===== config.mk =====
export PLATFORM = ihp-sg13g2
export DESIGN_NAME = serial_sub_ctrl
export DESIGN_NICKNAME = d
export VERILOG_FILES = /design/src/rtl/serial_sub_pkg.sv /design/src/rtl/serial_sub_ctrl_fs_cell.sv /design/src/rtl/serial_sub_ctrl.sv
export SDC_FILE = /design/constraint.sdc
export NUM_CORES = 1
export LEC_CHECK = 0
export BUFFER_PORTS_ARGS = -buffer_cell sg13g2_buf_1
export CORE_UTILIZATION = 55
export CTS_CLUSTER_DIAMETER = 120
export DETAILED_ROUTE_END_ITERATION = 12
export PLACE_DENSITY = 0.81
export SKIP_CTS_REPAIR_TIMING = 1
export SYNTH_ARGS = -nofsm -noshare
export SYNTH_HDL_FRONTEND = slang
export SYNTH_SLANG_ARGS = --single-unit

===== constraint.sdc =====
create_clock -name clk -period 2.5 [get_ports clk]
set_input_delay 0.25 -clock clk [delete_from_list [all_inputs] [get_ports clk]]
set_output_delay 0.25 -clock clk [all_outputs]
set_load 0.02 [all_outputs]

===== src/rtl/serial_sub_pkg.sv =====
// rtl/serial_sub_pkg.sv - shared state encoding and default width for serial_sub_ctrl
package serial_sub_pkg;

  localparam int DEFAULT_WIDTH = 8;

  typedef enum logic [1:0] {
    ST_IDLE = 2'b00,
    ST_RUN  = 2'b01,
    ST_DONE = 2'b10
  } state_t;

endpackage


===== src/rtl/serial_sub_ctrl_fs_cell.sv =====
// rtl/serial_sub_ctrl_fs_cell.sv - one-bit full subtractor from two half subtractors
module half_subtractor (
  input  logic x,
  input  logic y,
  output logic d,
  output logic bo
);
  assign d  = x ^ y;
  assign bo = ~x & y;
endmodule

module fs_cell (
  input  logic ai,
  input  logic bi,
  input  logic bin,
  output logic d,
  output logic bout
);
  logic w_d1, w_b1, w_b2;

  half_subtractor u_hs0 (.x(ai),   .y(bi),  .d(w_d1), .bo(w_b1));
  half_subtractor u_hs1 (.x(w_d1), .y(bin), .d(d),    .bo(w_b2));

  assign bout = w_b1 | w_b2;
endmodule


===== src/rtl/serial_sub_ctrl.sv =====
// rtl/serial_sub_ctrl.sv - bit-serial a-b controller, one bit per cycle LSB first
// Optional registered zero flag port enabled by SERIAL_SUB_ZERO_FLAG_EN
module serial_sub_ctrl
  import serial_sub_pkg::*;
#(
  parameter int WIDTH = DEFAULT_WIDTH
) (
  input  logic             clk,
  input  logic             rst_n,
  input  logic             start,
  input  logic [WIDTH-1:0] a,
  input  logic [WIDTH-1:0] b,
  output logic             busy,
  output logic             done,
  output logic [WIDTH-1:0] diff,
  output logic             borrow
`ifdef SERIAL_SUB_ZERO_FLAG_EN
  ,
  output logic             zero
`endif
);
  localparam int CW = $clog2(WIDTH);
  localparam logic [CW-1:0] LAST = CW'(WIDTH - 1);

  state_t           r_state, w_state_nxt;
  logic [CW-1:0]    r_cnt;
  logic [WIDTH-1:0] r_a, r_b, r_diff;
  logic             r_borrow;
  logic             w_accept, w_run, w_last, w_d, w_bout;

  fs_cell u_fs_cell (
    .ai  (r_a[0]),
    .bi  (r_b[0]),
    .bin (r_borrow),
    .d   (w_d),
    .bout(w_bout)
  );

  always_ff @(posedge clk) begin
    if (!rst_n) r_state <= ST_IDLE;
    else        r_state <= w_state_nxt;
  end

  always_comb begin
    w_state_nxt = r_state;
    w_accept    = 1'b0;
    w_run       = 1'b0;
    w_last      = (r_cnt == LAST);
    busy        = 1'b0;
    done        = 1'b0;
    case (r_state)
      ST_IDLE: if (start) begin
        w_accept    = 1'b1;
        w_state_nxt = ST_RUN;
      end
      ST_RUN: begin
        busy  = 1'b1;
        w_run = 1'b1;
        if (w_last) w_state_nxt = ST_DONE;
      end
      ST_DONE: begin
        done        = 1'b1;
        w_state_nxt = ST_IDLE;
      end
      default: w_state_nxt = ST_IDLE;
    endcase
  end

  // Operands shift right so the cell always sees the current bit at index 0
  always_ff @(posedge clk) begin
    if (!rst_n) begin
      r_cnt    <= '0;
      r_a      <= '0;
      r_b      <= '0;
      r_diff   <= '0;
      r_borrow <= 1'b0;
    end else if (w_accept) begin
      r_cnt    <= '0;
      r_a      <= a;
      r_b      <= b;
      r_diff   <= '0;
      r_borrow <= 1'b0;
    end else if (w_run) begin
      r_diff[r_cnt] <= w_d;
      r_borrow      <= w_bout;
      r_a           <= r_a >> 1;
      r_b           <= r_b >> 1;
      if (!w_last) r_cnt <= r_cnt + CW'(1);
    end
  end

  assign diff   = r_diff;
  assign borrow = r_borrow;

`ifdef SERIAL_SUB_ZERO_FLAG_EN
  logic r_zero;

  // The MSB is still in flight on the final edge, so fold w_d in directly
  always_ff @(posedge clk) begin
    if (!rst_n)                r_zero <= 1'b1;
    else if (w_run && w_last)  r_zero <= ~(w_d | (|r_diff[WIDTH-2:0]));
  end

  assign zero = r_zero;
`endif

endmodule

===== ihp-sg13g2_excerpts/config.mk =====
# Some lines of ihp-sg13g2/config.mk
# The design's config.mk overrides what is set with ?=.
export DONT_USE_CELLS += \
sg13g2_lgcp_1 \
sg13g2_sighold \
sg13g2_slgcp_1 \
sg13g2_dfrbp_2
export CORE_MARGIN ?= 17.5
export PLACE_DENSITY ?= 0.65
export MIN_ROUTING_LAYER    ?= Metal2
export MAX_ROUTING_LAYER    ?= Metal5

===== ihp-sg13g2_excerpts/tech.lef =====
# Some lines of ihp-sg13g2/lef/sg13g2_tech.lef
LAYER Metal1
  TYPE ROUTING ;
  DIRECTION HORIZONTAL ;
  PITCH 0.42 ;
  WIDTH 0.16 ;
END Metal1
LAYER Metal2
  TYPE ROUTING ;
  DIRECTION VERTICAL ;
  PITCH 0.48 ;
  WIDTH 0.20 ;
END Metal2
LAYER Metal3
  TYPE ROUTING ;
  DIRECTION HORIZONTAL ;
  PITCH 0.42 ;
  WIDTH 0.20 ;
END Metal3
LAYER Metal4
  TYPE ROUTING ;
  DIRECTION VERTICAL ;
  PITCH 0.48 ;
  WIDTH 0.20 ;
END Metal4
LAYER Metal5
  TYPE ROUTING ;
  DIRECTION HORIZONTAL ;
  PITCH 0.42 ;
  WIDTH 0.20 ;
END Metal5
# Some lines of ihp-sg13g2/lef/sg13g2_stdcell.lef
SITE CoreSite
  CLASS CORE ;
  SIZE 0.48 BY 3.78 ;
END CoreSite

===== ihp-sg13g2_excerpts/setRC.tcl =====
# Some lines of ihp-sg13g2/setRC.tcl
# Resistance in kohm and capacitance in pF, per um of wire. Final timing uses extracted values instead.
set_layer_rc -layer Metal2 -resistance 2.53519E-03 -capacitance 1.69121E-04
set_layer_rc -layer Metal3 -resistance 1.54329E-03 -capacitance 1.82832E-04
set_layer_rc -layer Metal4 -resistance 6.31424E-04 -capacitance 1.66454E-04
set_layer_rc -layer Metal5 -resistance 6.84051E-04 -capacitance 8.57431E-05
set_wire_rc -signal -resistance 2.07259E-03 -capacitance 1.73072E-04
set_wire_rc -clock -resistance 2.48603E-03 -capacitance 1.44812E-04

===== ihp-sg13g2_excerpts/cells.lib =====
/* An excerpt, not the whole library; the values are those that the flow read. It holds, for a
   selection of cell families, the type with the most total area after synthesis (run 1). Some cells
   of the worst setup path after layout (run 1) are included. Delay tables are given for some arcs
   of that path, cut to the rows and columns near its slews and loads. Where several tables fit an
   arc's edges, the slowest sets its delay; tables that set no delay on this path are left out.
   Other cells, attributes and tables are omitted. */
/* ihp-sg13g2/lib/sg13g2_stdcell_typ_1p20V_25C.lib */
library (sg13g2_stdcell_typ_1p20V_25C) {
  delay_model : table_lookup;
  capacitive_load_unit (1,pf);
  leakage_power_unit : "1pW";
  time_unit : "1ns";
  voltage_unit : "1V";
  nom_temperature : 25;
  nom_voltage : 1.2;
  operating_conditions (sg13g2_stdcell_typ_1p20V_25C) {
    process : 1;
    temperature : 25;
    voltage : 1.2;
  }
  lu_table_template (TIMING_DELAY_7x7ds1) {
    variable_1 : input_net_transition;
    variable_2 : total_output_net_capacitance;
  }
  cell (sg13g2_a221oi_1) {
    area : 14.5152;
    cell_leakage_power : 157.856;
    pin (Y) {
      direction : "output";
      function : "!((A1*A2)+(B1*B2)+C1)";
      max_capacitance : 0.3;
      timing () {
        related_pin : "A2";
        timing_sense : negative_unate;
        timing_type : combinational;
        when : "(A1 * !B1 * !B2 * !C1)";
        cell_fall (TIMING_DELAY_7x7ds1) {
          index_1 ("0.0966, 0.174");
          index_2 ("0.001, 0.0234, 0.039");
          values ( \
            "0.0883934, 0.192661, 0.25844", \
            "0.112074, 0.226075, 0.293782" \
          );
        }
      }
    }
    pin (A1) {
      direction : "input";
      capacitance : 0.00296655;
    }
    pin (A2) {
      direction : "input";
      capacitance : 0.00300247;
    }
    pin (B1) {
      direction : "input";
      capacitance : 0.00292453;
    }
    pin (B2) {
      direction : "input";
      capacitance : 0.00302059;
    }
    pin (C1) {
      direction : "input";
      capacitance : 0.0028559;
    }
  }
  cell (sg13g2_and2_1) {
    area : 9.072;
    cell_leakage_power : 137.61;
    pin (X) {
      direction : "output";
      function : "(A*B)";
      max_capacitance : 0.3;
    }
    pin (A) {
      direction : "input";
      capacitance : 0.00254256;
    }
    pin (B) {
      direction : "input";
      capacitance : 0.00253612;
    }
  }
  cell (sg13g2_buf_1) {
    area : 7.2576;
    pin (X) {
      direction : "output";
      function : "A";
      max_capacitance : 0.3;
      timing () {
        related_pin : "A";
        timing_sense : positive_unate;
        timing_type : combinational;
        cell_rise (TIMING_DELAY_7x7ds1) {
          index_1 ("0.0186, 0.0966, 0.174, 0.3294");
          index_2 ("0.0234, 0.039");
          values ( \
            "0.115315, 0.158891", \
            "0.149228, 0.192875", \
            "0.170779, 0.214343", \
            "0.202704, 0.246186" \
          );
        }
      }
    }
    pin (A) {
      direction : "input";
      capacitance : 0.00226339;
    }
  }
  cell (sg13g2_dfrbpq_1) {
    area : 48.9888;
    cell_leakage_power : 510.516;
    pin (Q) {
      direction : "output";
      function : "IQ";
      max_capacitance : 0.3;
      timing () {
        related_pin : "CLK";
        timing_sense : non_unate;
        timing_type : rising_edge;
        cell_fall (TIMING_DELAY_7x7ds1) {
          index_1 ("0.0186, 0.0966");
          index_2 ("0.001, 0.0234");
          values ( \
            "0.154285, 0.209118", \
            "0.191894, 0.246853" \
          );
        }
      }
    }
    pin (CLK) {
      direction : "input";
      capacitance : 0.00276968;
    }
    pin (D) {
      direction : "input";
      capacitance : 0.00141962;
    }
    pin (RESET_B) {
      direction : "input";
      capacitance : 0.00508666;
    }
    ff (IQ,IQN) {
      clear : "RESET_B'";
      clocked_on : "CLK";
      next_state : "D";
    }
  }
  cell (sg13g2_inv_2) {
    area : 7.2576;
    pin (Y) {
      direction : "output";
      function : "!(A)";
      max_capacitance : 0.6;
      timing () {
        related_pin : "A";
        timing_sense : negative_unate;
        timing_type : combinational;
        cell_rise (TIMING_DELAY_7x7ds1) {
          index_1 ("0.0966, 0.174");
          index_2 ("0.001, 0.0468");
          values ( \
            "0.0336635, 0.126716", \
            "0.0413265, 0.160105" \
          );
        }
      }
    }
    pin (A) {
      direction : "input";
      capacitance : 0.00567488;
    }
  }
  cell (sg13g2_nand2b_2) {
    area : 14.5152;
    pin (Y) {
      direction : "output";
      function : "!(!A_N*B)";
      max_capacitance : 0.6;
      timing () {
        related_pin : "A_N";
        timing_sense : positive_unate;
        timing_type : combinational;
        cell_fall (TIMING_DELAY_7x7ds1) {
          index_1 ("0.0186, 0.0966");
          index_2 ("0.001, 0.0468");
          values ( \
            "0.0842136, 0.188233", \
            "0.122387, 0.226631" \
          );
        }
      }
    }
    pin (A_N) {
      direction : "input";
      capacitance : 0.00219968;
    }
    pin (B) {
      direction : "input";
      capacitance : 0.00561566;
    }
  }
  cell (sg13g2_nor3_1) {
    area : 9.072;
    cell_leakage_power : 95.0841;
    pin (Y) {
      direction : "output";
      function : "!(A+B+C)";
      max_capacitance : 0.3;
      timing () {
        related_pin : "C";
        timing_sense : negative_unate;
        timing_type : combinational;
        cell_rise (TIMING_DELAY_7x7ds1) {
          index_1 ("0.0186, 0.0966");
          index_2 ("0.001, 0.0234, 0.039");
          values ( \
            "0.05497, 0.255903, 0.392517", \
            "0.079928, 0.28532, 0.42247" \
          );
        }
      }
    }
    pin (A) {
      direction : "input";
      capacitance : 0.00301098;
    }
    pin (B) {
      direction : "input";
      capacitance : 0.00302226;
    }
    pin (C) {
      direction : "input";
      capacitance : 0.00289876;
    }
  }
}

== After elaboration in Yosys (flattened, before gate mapping) ==
Cells that the tools add are included.
Widths: inputs -> output; s select.
Word-level totals
  bits of input ports: 19
  output and inout bits: 11
  logic and storage cells: 43
  register bits: 30
Cells by class
  $add $sub $neg: 1
  multiplexer cells: 14
  equal/unequal tests: 5
  reductions and logical operators: 6
  bitwise logic cells: 9
  order comparisons: 2
Operator list (number)
  $mux 8: 4
  $bwmux 8: 1
  $mux 1: 5
  $lt 3x4->1 const B: 1
  $mux 2: 2
  $ne 2x2->1 const B: 2
  $not 1->1: 4
  $pmux 2 s2: 1
  $reduce_and 2->1: 2
  $add 3x1->3 const B: 1
  $demux 1 s3: 1
  $eq 3x3->1 const B: 1
  $ge 3x1->1 const B: 1
  $and 1x1->1: 2
  $eq 2x1->1 const B: 1
  $eq 2x2->1 const B: 1
  $logic_not 2->1: 1
  $reduce_bool 2->1: 1
  $reduce_or 2->1: 1
  $xor 1x1->1: 2
  $logic_and 1x1->1: 1
  $or 1x1->1: 1

== Logic depth before layout (Yosys ltp) ==
Gate-level depths: netlist (run 1).
  depth in word-level cells: 5
  depth in mapped cells: 5

== Cells and area by module ==
A second synthesis (run 1) with hierarchy kept.
Second synthesis, totals
  cell total of the unflattened synthesis: 172
  area total of the unflattened synthesis: 2804.9 um^2
Modules (own cells, without submodules)
  serial_sub_ctrl: sequential area each 1469.7 um^2, area each 2748.7 um^2, cells an instance 167, instances 1
  half_subtractor: sequential area each 0.0 um^2, area each 23.6 um^2, cells an instance 2, instances 2
  fs_cell: sequential area each 0.0 um^2, area each 9.1 um^2, cells an instance 1, instances 1

== Worst setup path before layout (run 1) ==
Ideal clock, no wire load.
  kind: reg-to-reg
  start point: reg r_borrow, in the netlist borrow
  end point: reg r_diff[4], in the netlist diff[4]
  setup slack: 1572 ps
  stages on the path, launching flop included: 5
  period minus slack after synthesis: 928 ps
  arrival: 808 ps
  cells stage by stage: dfrbpq_1 > xnor2_1 > xnor2_1 > mux2_1 > nor2b_2
Between the ends
  cells in the longest elaborated chain, start to end: 2
RTL lines
  start: declaration: RTL line serial_sub_ctrl.sv:28  | logic r_borrow;
  start signal: assignment: RTL line serial_sub_ctrl.sv:85  | r_borrow <= w_bout;
  $xor 1x1->1: RTL line serial_sub_ctrl_fs_cell.sv:8  | assign d = x ^ y;
  $bwmux 8: RTL line serial_sub_ctrl.sv:84  | r_diff[r_cnt] <= w_d;
  end signal: indexed assignment: RTL line serial_sub_ctrl.sv:84
  end: declaration: RTL line serial_sub_ctrl.sv:27  | logic [WIDTH-1:0] r_a, r_b, r_diff;
No other way between the ends.
A chain may end at the register's enable or synchronous reset.

== Final worst setup path (run 1) ==
  start point: reg r_state[1]
  end point: reg r_a[3]
Between the ends
  cells in the longest elaborated chain, start to end: 3
RTL lines
  start: declaration: RTL line serial_sub_ctrl.sv:25  | state_t r_state, w_state_nxt;
  start signal: assignment: RTL line serial_sub_ctrl.sv:41  | else r_state <= w_state_nxt;
  $eq 2x1->1 / $logic_not 2->1 (equally long branches): RTL line serial_sub_ctrl.sv:51  | case (r_state)
  $mux 1: RTL line serial_sub_ctrl.sv:51
  $reduce_bool 2->1 (no line) / $mux 8 (equally long branches)
  end signal: assignment: RTL line serial_sub_ctrl.sv:86  | r_a <= r_a >> 1;
  end: declaration: RTL line serial_sub_ctrl.sv:27
Parallel ways exist; a longest one is shown, timed or not.

== Use of the excerpt's cells after synthesis (run 1) ==
Cells by type
  dfrbpq_1: number 30, area 1469.7 um^2
  a221oi_1: number 11, area 159.7 um^2
  nor3_1: number 15, area 136.1 um^2
  and2_1: number 12, area 108.9 um^2
  buf_1: number 6, area 43.5 um^2
  nand2b_2: number 1, area 14.5 um^2
  inv_2: number 1, area 7.3 um^2
  other types (21): number 80, area 771.0 um^2
  all cells: number 156, area 2710.6 um^2

== Slew, load and delay along the final worst setup path (run 1) ==
Loads are pin plus wire capacitance. Wire resistance can move a delay away from a plain table lookup.
Launch
  kind: reg-to-reg
  launch clock arrival: 0.2136 ns
Arc by arc
  dfrbpq_1: arc CLK->Q, transitions rise->fall, input wire delay 0.0000 ns, input transition 0.0360 ns, fanout 4, output load 0.0158 pF, arc delay 0.1988 ns, arrival at the output 0.4124 ns
  nand2b_2: arc A_N->Y, transitions fall->fall, input wire delay 0.0001 ns, input transition 0.0564 ns, fanout 8, output load 0.0411 pF, arc delay 0.1936 ns, arrival at the output 0.6060 ns
  inv_2: arc A->Y, transitions fall->rise, input wire delay 0.0003 ns, input transition 0.1420 ns, fanout 6, output load 0.0226 pF, arc delay 0.0890 ns, arrival at the output 0.6954 ns
  buf_1: arc A->X, transitions rise->rise, input wire delay 0.0003 ns, input transition 0.0738 ns, fanout 7, output load 0.0301 pF, arc delay 0.1577 ns, arrival at the output 0.8534 ns
  buf_1: arc A->X, transitions rise->rise, input wire delay 0.0003 ns, input transition 0.1285 ns, fanout 8, output load 0.0371 pF, arc delay 0.1961 ns, arrival at the output 1.0497 ns
  a221oi_1: arc A2->Y, transitions rise->fall, input wire delay 0.0004 ns, input transition 0.1566 ns, fanout 1, output load 0.0038 pF, arc delay 0.1210 ns, arrival at the output 1.1710 ns
  nor3_1: arc C->Y, transitions fall->rise, input wire delay 0.0000 ns, input transition 0.0869 ns, fanout 1, output load 0.0044 pF, arc delay 0.1078 ns, arrival at the output 1.2788 ns
At the end point
  arrival: 1.2789 ns
  required time: 2.5782 ns
  setup slack: 1.2993 ns

==> metrics.md, run 1 <==
| Metric | Value |
|---|---|
| GRT Total Usage | `6.658%` |
| P per Cell Area | `308.9 nW/µm²` |
| Most frequent cells after synthesis | `dfrbpq_1 (30), nor2_1 (15), nor3_1 (15)` |
| Count of max-cap constraint violations | `0` |
| Number of buffer cells added on primary ports | `29` |
| Largest net degree at the start of global routing | `9` |
| Share of the clock period used by the worst path | `48.03%` |
| Count of warnings emitted by yosys | `1` |
| Die Wd | `105.2 µm` |
| Starting DRT DRC Count | `60` |
| Wire length of the first global-routing pass | `7797 µm` |
| Seq. cell area | `1470 µm²` |
| Part of the Yosys area used for sequential elements | `54.22%` |
| Post-synthesis instance total | `156` |
| Slew of the pin with the lowest slew margin | `0.3394 ns` |
| Max Slew Vio Count | `0` |
| Proportion of netlist area held by the largest area contributor | `54.22%` |
| Most used cell, CP | `buf_1` |
| Leading cell types by total area after synthesis | `dfrbpq_1 (54%), a221oi_1 (5.9%), nor3_1 (5.0%)` |
| Minimum period implied by the final worst setup slack | `1.201 ns` |
| RSZ-0062 raised after global routing | `false` |
| CTS root buf | `buf_4` |
| Total number of tap cells | `0` |
| CP max stage cell | `dfrbpq_1` |
| Clock Path Buffers | `2` |
| Number of optimization iterations in the first detailed-route pass | `4` |
| Clock buffers created by TritonCTS | `9` |
| P_leak | `103.8 nW` |
| Net count reported at finish | `246` |
| Average wire length per cell after detail routing | `20.49 µm` |
| CTS tree | `done` |
| H-Tree Depth | `3` |
| Number of max-fanout violations in the final report | `0` |
| Bufs and invs on worst path | `3` |
| Clock latency on the worst-skew pair | `0.21 ns` |
| Number of routed nets with antenna violations | `0` |
| Number of sinks on the clock net | `30` |
| Routability congestion estimate | `0.4794` |
| Number of rows in the core area | `18` |
| Filler instances | `243` |
| Diode insertion count for antenna repair | `0` |
| Maximum operating frequency | `832.9 MHz` |
| Hold violation total from the final report | `0` |
| Top delay family on crit path | `buffers and inverters` |
| Overall die area | `11070 µm²` |
| Cell area after placement | `3135 µm²` |
| I/O pin cnt | `30` |
| Critical path endpoint category | `flop` |
| Residual DRC | `0` |
| Library cell occupying the most area in the post-synthesis netlist | `dfrbpq_1` |
| Total area of multi-input combinational cells | `1134 µm²` |
| Critical path data arrival time | `1.28 ns` |
| Number of failing setup endpoints in the final timing report | `0` |
| Setup tns final | `0 ns` |
| Max-slew headroom at the worst pin | `86.47%` |
| Peak per-stage delay on the critical path | `0.20 ns` |
| Synthesis-to-finish area growth | `20.88%` |
| Mean area per synthesized cell | `17.38 µm²` |
| Die Ht | `105.2 µm` |
| Via-to-Cell Ratio | `5.436` |
| Dominant cell by count in the synthesized netlist | `dfrbpq_1` |
| Cell-by-cell listing of the critical path | `nand2b_2 -> inv_2 -> buf_1 -> buf_1 -> a221oi_1 -> nor3_1` |
| Post-CTS clock slew at the launch and capture registers of the worst setup and hold paths | `0.04 ns` |
| Largest clock skew in the final design | `0.003950 ns` |
| Worst VDD drop | `12250 µV` |
| Ys flop type | `dfrbpq_1` |
| Worst Setup Path Type | `flop to flop` |
| Netlist cell types | `28` |
| Required time of the worst setup path | `2.58 ns` |
| Post-synthesis instance area | `2711 µm²` |
| Vias in the first global route | `1298` |
| Class of the tightest hold or removal check | `primary input to flop` |
| Design Area, Final | `3277 µm²` |
| Total overflow reported by the global router | `0` |
| Starting density of the core | `57.24%` |
| Dpl hpwl | `3697 µm` |
| Initial antenna violation count | `0` |
| Max Fanout on Critical Path | `8` |
| Fraction of layout cells with a size suffix above 1 | `7.489%` |
| Count of vias placed by the detailed router | `1234` |
| Count of state elements after synthesis | `30` |
| Placeable core area | `4736 µm²` |
| Startpoint types | `flop` |
| Run status | `complete, no violations` |
| DRT Wirelength | `4652 µm` |
## placed cells by master, fill, tap and decap left out, drive strengths merged
cell,count
xnor2,2
and2,12
or2,1
nor3,17
nor2b,9
inv,6
a21oi,11
a221oi,11
a22oi,3
nor2,16
nor4,1
nand3,6
buf,49
nand2,8
o21ai,4
nand2b,5
mux2,5
tiehi,30
dfrbpq,30
nand3b,1
## metrics by stage
| stage | cells | util, % | hold slack [ns] | total power, mW | worst slack, ns |
|---|---|---|---|---|---|
| after floorplan | 185 | - | 0.2825 | 0.7509 | 1.572 |
| after global placement | 216 | 66.21 | 0.2864 | 0.7720 | 1.393 |
| after detailed placement | 216 | 66.21 | 0.2956 | 0.7755 | 1.317 |
| after CTS | 227 | 69.20 | 0.1941 | 1.021 | 1.304 |
| after global routing | 227 | 69.20 | 0.1905 | 1.057 | 1.186 |
| final | 227 | 69.20 | 0.2049 | 1.012 | 1.299 |
## cell families (layout without fill, tap and decap cells)
kind of cell              Yosys count  count (layout)  synth area share, %
muxes                               5               5                3.347
other                               1              30               0.2677
xor gates and xnor gates            2               2                1.071
buffers and inverters              13              55                3.682
AOI/OAI and AO/OA                  29              29                12.11
DFF                                30              30                54.22
and+or+nand+nor                    76              76                25.30
## area by class of cell
type                    count  share of cell area (%)
flip-flops and latches     30                   44.85
repair buffers             40                   8.859
inverters                   4                  0.7198
clock buffers               9                   3.987
clock inverters             2                  0.3322
multi-input cells         112                   34.61
tie cells                  30                   6.645
## worst register-to-register path: cells and delay by family, from the launching register on
kind | cells | stage delay (ns)
AOI/OAI and AO/OA | 1 | 0.12
buffers and inverters | 3 | 0.45
DFF | 1 | 0.20
and+or+nand+nor | 2 | 0.30
## state kept, by name, indices dropped and copies added (netlist names)
name and cells:
r_b 8, r_state 2, r_a 8, diff 8, borrow 1, r_cnt 3
## power breakdown
group          internal (mW)  switching [mW]
Clock                  0.134           0.109
Sequential             0.678          0.0105
Combinational         0.0301          0.0507
Total                  0.842           0.170
## worst paths after layout
path | end | from | cells past startpoint | slack (ns)
max | r_a[3] | r_state[1] | 6 | 1.30
min | r_b[7] | b[7] | 3 | 0.20
max reg2reg | r_a[3] | r_state[1] | 6 | 1.30
min reg2reg | diff[7] | diff[7] | 2 | 0.30
## per-layer routing
metal / part of all wire, % / track usage, % / wire length (µm)
Metal2: 59 / 18.90 / 2751
Metal3: 39 / 9.046 / 1810
Metal4: 1.9 / 0 / 90
Metal5: 0 / 0 / 0
No activity file was read; power rests on OpenSTA's default activity.
==> run 2, diff against run 1 <==
clock period = 1.15 ns   (was 2.5 ns; I/O delays follow)
==> metrics.md, run 2 (synthesis results as in run 1) <==
| Metric | Value |
|---|---|
| Starting DRT DRC Count | `73` |
| Number of routed nets with antenna violations | `0` |
| Total number of tap cells | `0` |
| Count of vias placed by the detailed router | `1252` |
| Placeable core area | `4736 µm²` |
| Commonest non-fill, non-tap cell in the layout | `buf_1` |
| Cell area after placement | `3161 µm²` |
| Number of optimization iterations in the first detailed-route pass | `4` |
| Overall die area | `11070 µm²` |
| Critical path data arrival time | `1.12 ns` |
| Clock buffers created by TritonCTS | `9` |
| DRT Wirelength | `4770 µm` |
| Critical register-to-register path startpoint | `r_state[1]` |
| Capture instance of the worst register-to-register path | `r_a[6]` |
| RSZ-0062 raised after global routing | `false` |
| Routability congestion estimate | `0.4797` |
| Fraction of layout cells with a size suffix above 1 | `8.261%` |
| Worst-case hold path end point | `r_a[7]` |
| Via-to-Cell Ratio | `5.443` |
| Cell-by-cell listing of the critical path | `nand2b_2 -> buf_2 -> buf_1 -> and2_1 -> a221oi_1 -> nor3_1` |
| Largest clock skew in the final design | `0.004594 ns` |
| P per Cell Area | `669.6 nW/µm²` |
| Required time of the worst setup path | `1.23 ns` |
| Wire length of the first global-routing pass | `7790 µm` |
| CP max stage cell | `dfrbpq_1` |
| Number of rows in the core area | `18` |
| I/O pin cnt | `30` |
| Total overflow reported by the global router | `0` |
| Design Area, Final | `3302 µm²` |
| Hold violation total from the final report | `0` |
| Share of the clock period used by the worst path | `90.50%` |
| Starting density of the core | `57.24%` |
| Max Fanout on Critical Path | `8` |
| Die Wd | `105.2 µm` |
| Initial antenna violation count | `0` |
| Net count reported at finish | `249` |
| Vias in the first global route | `1263` |
| Max Slew Vio Count | `0` |
| CTS root buf | `buf_4` |
| Number of sinks on the clock net | `30` |
| Synthesis-to-finish area growth | `21.82%` |
| H-Tree Depth | `3` |
| Number of failing setup endpoints in the final timing report | `0` |
| Maximum operating frequency | `960.9 MHz` |
| Final Util | `69.73%` |
| Hold_sp | `a[7]` |
| Dpl hpwl | `3764 µm` |
| CTS tree | `done` |
| Setup tns final | `0 ns` |
| Worst setup slack for register-to-register paths | `0.11 ns` |
| Peak per-stage delay on the critical path | `0.21 ns` |
| Startpoint types | `flop` |
| P_leak | `102.7 nW` |
| Residual DRC | `0` |
| Leading cell types in the layout, fill and taps excluded | `buf_1 (41), dfrbpq_1 (30), tiehi (30)` |
| Class of the tightest hold or removal check | `primary input to flop` |
| Clock latency on the worst-skew pair | `0.22 ns` |
| Number of max-fanout violations in the final report | `0` |
| Diode insertion count for antenna repair | `0` |
| Cell count of the worst reg-to-reg path | `6` |
| Number of buffer cells added on primary ports | `29` |
| Die Ht | `105.2 µm` |
| Largest net degree at the start of global routing | `9` |
| Critical path endpoint category | `flop` |
| GRT Total Usage | `6.591%` |
| Cell depth of the worst min-delay path | `3` |
| Run status | `complete, no violations` |
| Worst Setup Path Type | `flop to flop` |
| Clock Path Buffers | `2` |
| Worst VDD drop | `6213 µV` |
| Count of max-cap constraint violations | `0` |
| Minimum period implied by the final worst setup slack | `1.041 ns` |
| Post-CTS clock slew at the launch and capture registers of the worst setup and hold paths | `0.04 ns` |
| Max-slew headroom at the worst pin | `87.99%` |
| Average wire length per cell after detail routing | `20.74 µm` |
| Slew of the pin with the lowest slew margin | `0.3011 ns` |
-- run 2: cell types whose count changed in the layout (fill, tap and decap cells not counted) --
| cell | delta |
|---|---|
| buf_2 | +2 |
| buf_1 | +1 |
-- run 2: area by class of cell --
cell class / count / area, µm²
clock buffer: 9 / 130.6
fill: 237 / 1433
sequential: 30 / 1470
tie: 30 / 217.7
multi-input combinational: 112 / 1134
inverter: 4 / 23.59
timing repair buffer: 43 / 315.7
clock inverter: 2 / 10.89
-- run 2: routing by layer --
metal | routed length (µm) | vias up | global-route usage [%]
Metal1 | - | 690 | -
Metal2 | 2797 | 535 | 18.95
Metal3 | 1832 | 27 | 8.780
Metal4 | 140 | 0 | 0
Metal5 | 0 | - | 0
-- run 2: critical path: cells and delay by family (launching register included) --
family	cells	cell delay (ns)
compound gates	1	0.04
buf+inv	2	0.28
flops	1	0.21
simple gates	3	0.37
-- run 2: metrics by stage --
| stage | total power, mW | setup slack (ns) | hold WS [ns] | instances |
|---|---|---|---|---|
| 3_5_place_dp | 1.692 | 0.1159 | 0.2914 | 219 |
| 3_3_place_gp | 1.683 | 0.1665 | 0.2872 | 219 |
| 5_1_grt | 2.304 | 0.007990 | 0.06129 | 230 |
| 6_report | 2.211 | 0.1093 | 0.06811 | 230 |
| 4_1_cts | 2.229 | 0.09515 | 0.06156 | 230 |
| 2_1_floorplan | 1.632 | 0.2221 | 0.2208 | 185 |
-- run 2: power by group --
part / internal, mW / switching [mW]
Combinational: 0.0682 / 0.113
Sequential: 1.47 / 0.0235
Clock: 0.290 / 0.242
-- run 2: worst max-delay path by stage --
stage / startpoint / endpoint / slack [ns]
2_1_floorplan: borrow / diff[4] / 0.22
5_1_grt: r_state[1] / r_b[3] / 0.008
4_1_cts: r_state[1] / r_a[6] / 0.1
3_5_place_dp: r_state[1] / r_a[6] / 0.12
3_3_place_gp: r_state[0] / r_cnt[1] / 0.17
6_report: r_state[1] / r_a[6] / 0.11
==> run 3, diff against run 2 <==
ABC_AREA = 1   (was default)
ABC_CLOCK_PERIOD_IN_PS = 1150   (was default)
CORE_ASPECT_RATIO = 0.75   (was default)
PLACE_DENSITY = 0.8   (was 0.81)
==> metrics.md, run 3 <==
| Metric | Value |
|---|---|
| Run status | `complete, no violations` |
| Number of rows in the core area | `16` |
| Max Fanout on Critical Path | `7` |
| Routed length on Metal3 | `2361 µm` |
| Critical path endpoint category | `primary output` |
| Worst VDD drop | `4854 µV` |
| Placeable core area | `5080 µm²` |
| CTS tree | `done` |
| Starting DRT DRC Count | `61` |
| Most frequent cells after synthesis | `nand2_1 (74), nor2_1 (31), dfrbpq_1 (30)` |
| Fraction of layout cells with a size suffix above 1 | `5.862%` |
| RSZ-0062 raised after global routing | `false` |
| Largest clock skew in the final design | `0.005116 ns` |
| I/O pin cnt | `30` |
| Diode insertion count for antenna repair | `0` |
| Count of max-cap constraint violations | `0` |
| Via-to-Cell Ratio | `4.841` |
| Initial antenna violation count | `0` |
| Post-CTS clock slew at the launch and capture registers of the worst setup and hold paths | `0.04 ns` |
| Setup tns final | `0 ns` |
| Dominant cell by count in the synthesized netlist | `nand2_1` |
| Maximum operating frequency | `966.4 MHz` |
| Vias in the first global route | `1467` |
| Leading cell types in the layout, fill and taps excluded | `nand2_1 (74), buf_1 (37), nor2_1 (31)` |
| Overall die area | `11790 µm²` |
| Post-synthesis instance total | `217` |
| Synthesized-area fraction occupied by and/or/nand/nor cells | `36.60%` |
| CP max stage cell | `dfrbpq_1` |
| Dpl hpwl | `3916 µm` |
| Proportion of netlist area held by the largest area contributor | `49.66%` |
| Most used cell, CP | `buf_1` |
| Largest net degree at the start of global routing | `9` |
| Metal2 layer wirelength in the final routing | `2569 µm` |
| Commonest non-fill, non-tap cell in the layout | `nand2_1` |
| Slew of the pin with the lowest slew margin | `0.3042 ns` |
| Max Slew Vio Count | `0` |
| End of the critical path | `done` |
| Pre-CTS setup slack | `0.1605 ns` |
| Clock buffers created by TritonCTS | `9` |
| Netlist cell types | `18` |
| Clock latency on the worst-skew pair | `0.22 ns` |
| Max-slew headroom at the worst pin | `87.87%` |
| Startpoint types | `flop` |
| Synthesis-to-finish area growth | `18.58%` |
| Part of the Yosys area used for sequential elements | `49.66%` |
| GRT Total Usage | `6.389%` |
| Number of optimization iterations in the first detailed-route pass | `4` |
| Post-synthesis instance area | `2959 µm²` |
| Total overflow reported by the global router | `0` |
| Wire length of the first global-routing pass | `8294 µm` |
| Library cell occupying the most area in the post-synthesis netlist | `dfrbpq_1` |
| Routability congestion estimate | `0.4545` |
| Starting density of the core | `58.25%` |
| Number of buffer cells added on primary ports | `29` |
| Net count reported at finish | `309` |
| Start point of the critical path | `r_state[0]` |
| Mean area per synthesized cell | `13.64 µm²` |
| Hold violation total from the final report | `0` |
| Clock Path Buffers | `2` |
| Bufs and invs on worst path | `3` |
| Cell count of the worst reg-to-reg path | `7` |
| Total number of tap cells | `0` |
| Top delay family on crit path | `buffers and inverters` |
| Count of warnings emitted by yosys | `1` |
| Crit. path cell count | `4` |
| H-Tree Depth | `3` |
| Critical path data arrival time | `0.92 ns` |
| Peak per-stage delay on the critical path | `0.24 ns` |
| Metal4 WL post-DR | `34 µm` |
| Die Wd | `119.7 µm` |
| Share of the clock period used by the worst path | `89.98%` |
| Count of vias placed by the detailed router | `1404` |
| P per Cell Area | `629.8 nW/µm²` |
| Number of max-fanout violations in the final report | `0` |
| Cell-by-cell listing of the critical path | `buf_1 -> buf_2 -> nor2_1 -> buf_1` |
| Class of the tightest hold or removal check | `primary input to flop` |
| Average wire length per cell after detail routing | `17.12 µm` |
| Critical register-to-register path startpoint | `r_state[1]` |
| Required time of the worst setup path | `1.03 ns` |
| Final WS setup | `0.1152 ns` |
| DRT Wirelength | `4966 µm` |
| Final Util | `69.07%` |
| Capture instance of the worst register-to-register path | `diff[3]` |
| Die Ht | `98.53 µm` |
| Worst setup slack for register-to-register paths | `0.13 ns` |
| Post-synthesis compound-gate area fraction | `6.558%` |
| Number of failing setup endpoints in the final timing report | `0` |
| Leading cell types by total area after synthesis | `dfrbpq_1 (50%), nand2_1 (18%), nor2_1 (7.6%)` |
| Multiplexer area fraction after synthesis | `0%` |
| Number of sinks on the clock net | `30` |
| Main combinational cell family by area after synthesis | `simple AND/OR/NAND/NOR gates` |
| P_leak | `105.7 nW` |
| Count of state elements after synthesis | `30` |
| Residual DRC | `0` |
| Number of routed nets with antenna violations | `0` |
| Ys flop type | `dfrbpq_1` |
| Minimum period implied by the final worst setup slack | `1.035 ns` |
| CTS root buf | `buf_4` |
| Parity-gate share of the synthesized area counting xor and xnor cells | `0%` |
| Worst Setup Path Type | `flop to primary output` |
| Filler instances | `285` |
run 3: changes by cell type in the layout (fill, tap and decap cells not counted), moves of 4 or more:
cell and change:
buf_1 -4, a221oi_1 -11, nand2_1 +67, inv_1 +14, nor3_1 -14, mux2_1 -5
nor2b_1 -5, nand3_1 +7, nor2_1 +16, and2_1 -12, nand2b_1 +11, a21oi_1 +5
run 3: tightest hold or removal path: cells and delay by family:
kind / cells / cell delay (ns)
AND/OR/NAND/NOR: 1 / 0.04
buffers and inverters: 1 / 0.05
AO/OA/AOI/OAI: 1 / 0.08
run 3: area by class of cell:
type	instances	area, µm²	share of cell area [%]
Clock buffer	9	130.6	3.723
Clock inverter	2	10.89	0.3102
Inverter	19	107.1	3.051
Multi-Input combinational cell	160	1277	36.40
Sequential cell	30	1470	41.88
Tie cell	30	217.7	6.205
Timing Repair Buffer	40	295.7	8.428
run 3: how the worst min path moves through the flow:
stage	cells after the start	slack [ns]	end	start
6_report	3	0.10	r_a[7]	a[7]
5_1_grt	3	0.1	r_b[7]	b[7]
4_1_cts	3	0.09	r_b[7]	b[7]
3_5_place_dp	2	0.30	r_b[1]	r_b[1]
3_3_place_gp	2	0.29	r_b[6]	r_b[6]
2_1_floorplan	2	0.25	r_a[7]	a[7]
run 3: per-stage QoR:
step	instance area, µm²	hold WS (ns)	std cells	total power, mW
after floorplan	3170	0.2510	246	1.641
after detailed placement	3364	0.2965	279	1.684
final	3509	0.1042	290	2.210
after global routing	3509	0.09653	290	2.289
after global placement	3364	0.2947	279	1.680
after CTS	3505	0.09465	290	2.217
run 3: cell families after synthesis:
family          count (synthesis)
simple gates                  139
flops                          30
other cells                     1
compound gates                 21
buf+inv                        26
run 3: metal layers:
metal | GRT usage, % | vias to the layer above | share of wire (%)
Metal3 | 10.68 | 10 | 48
Metal2 | 15.47 | 582 | 52
Metal4 | 0 | 0 | 0.68
Metal5 | 0 | - | 0
Metal1 | - | 812 | -
run 3: power breakdown:
part           switching [mW]  internal (mW)  total (mW)
clock                   0.248          0.291       0.539
sequential             0.0186           1.47        1.49
combinational           0.115         0.0671       0.182
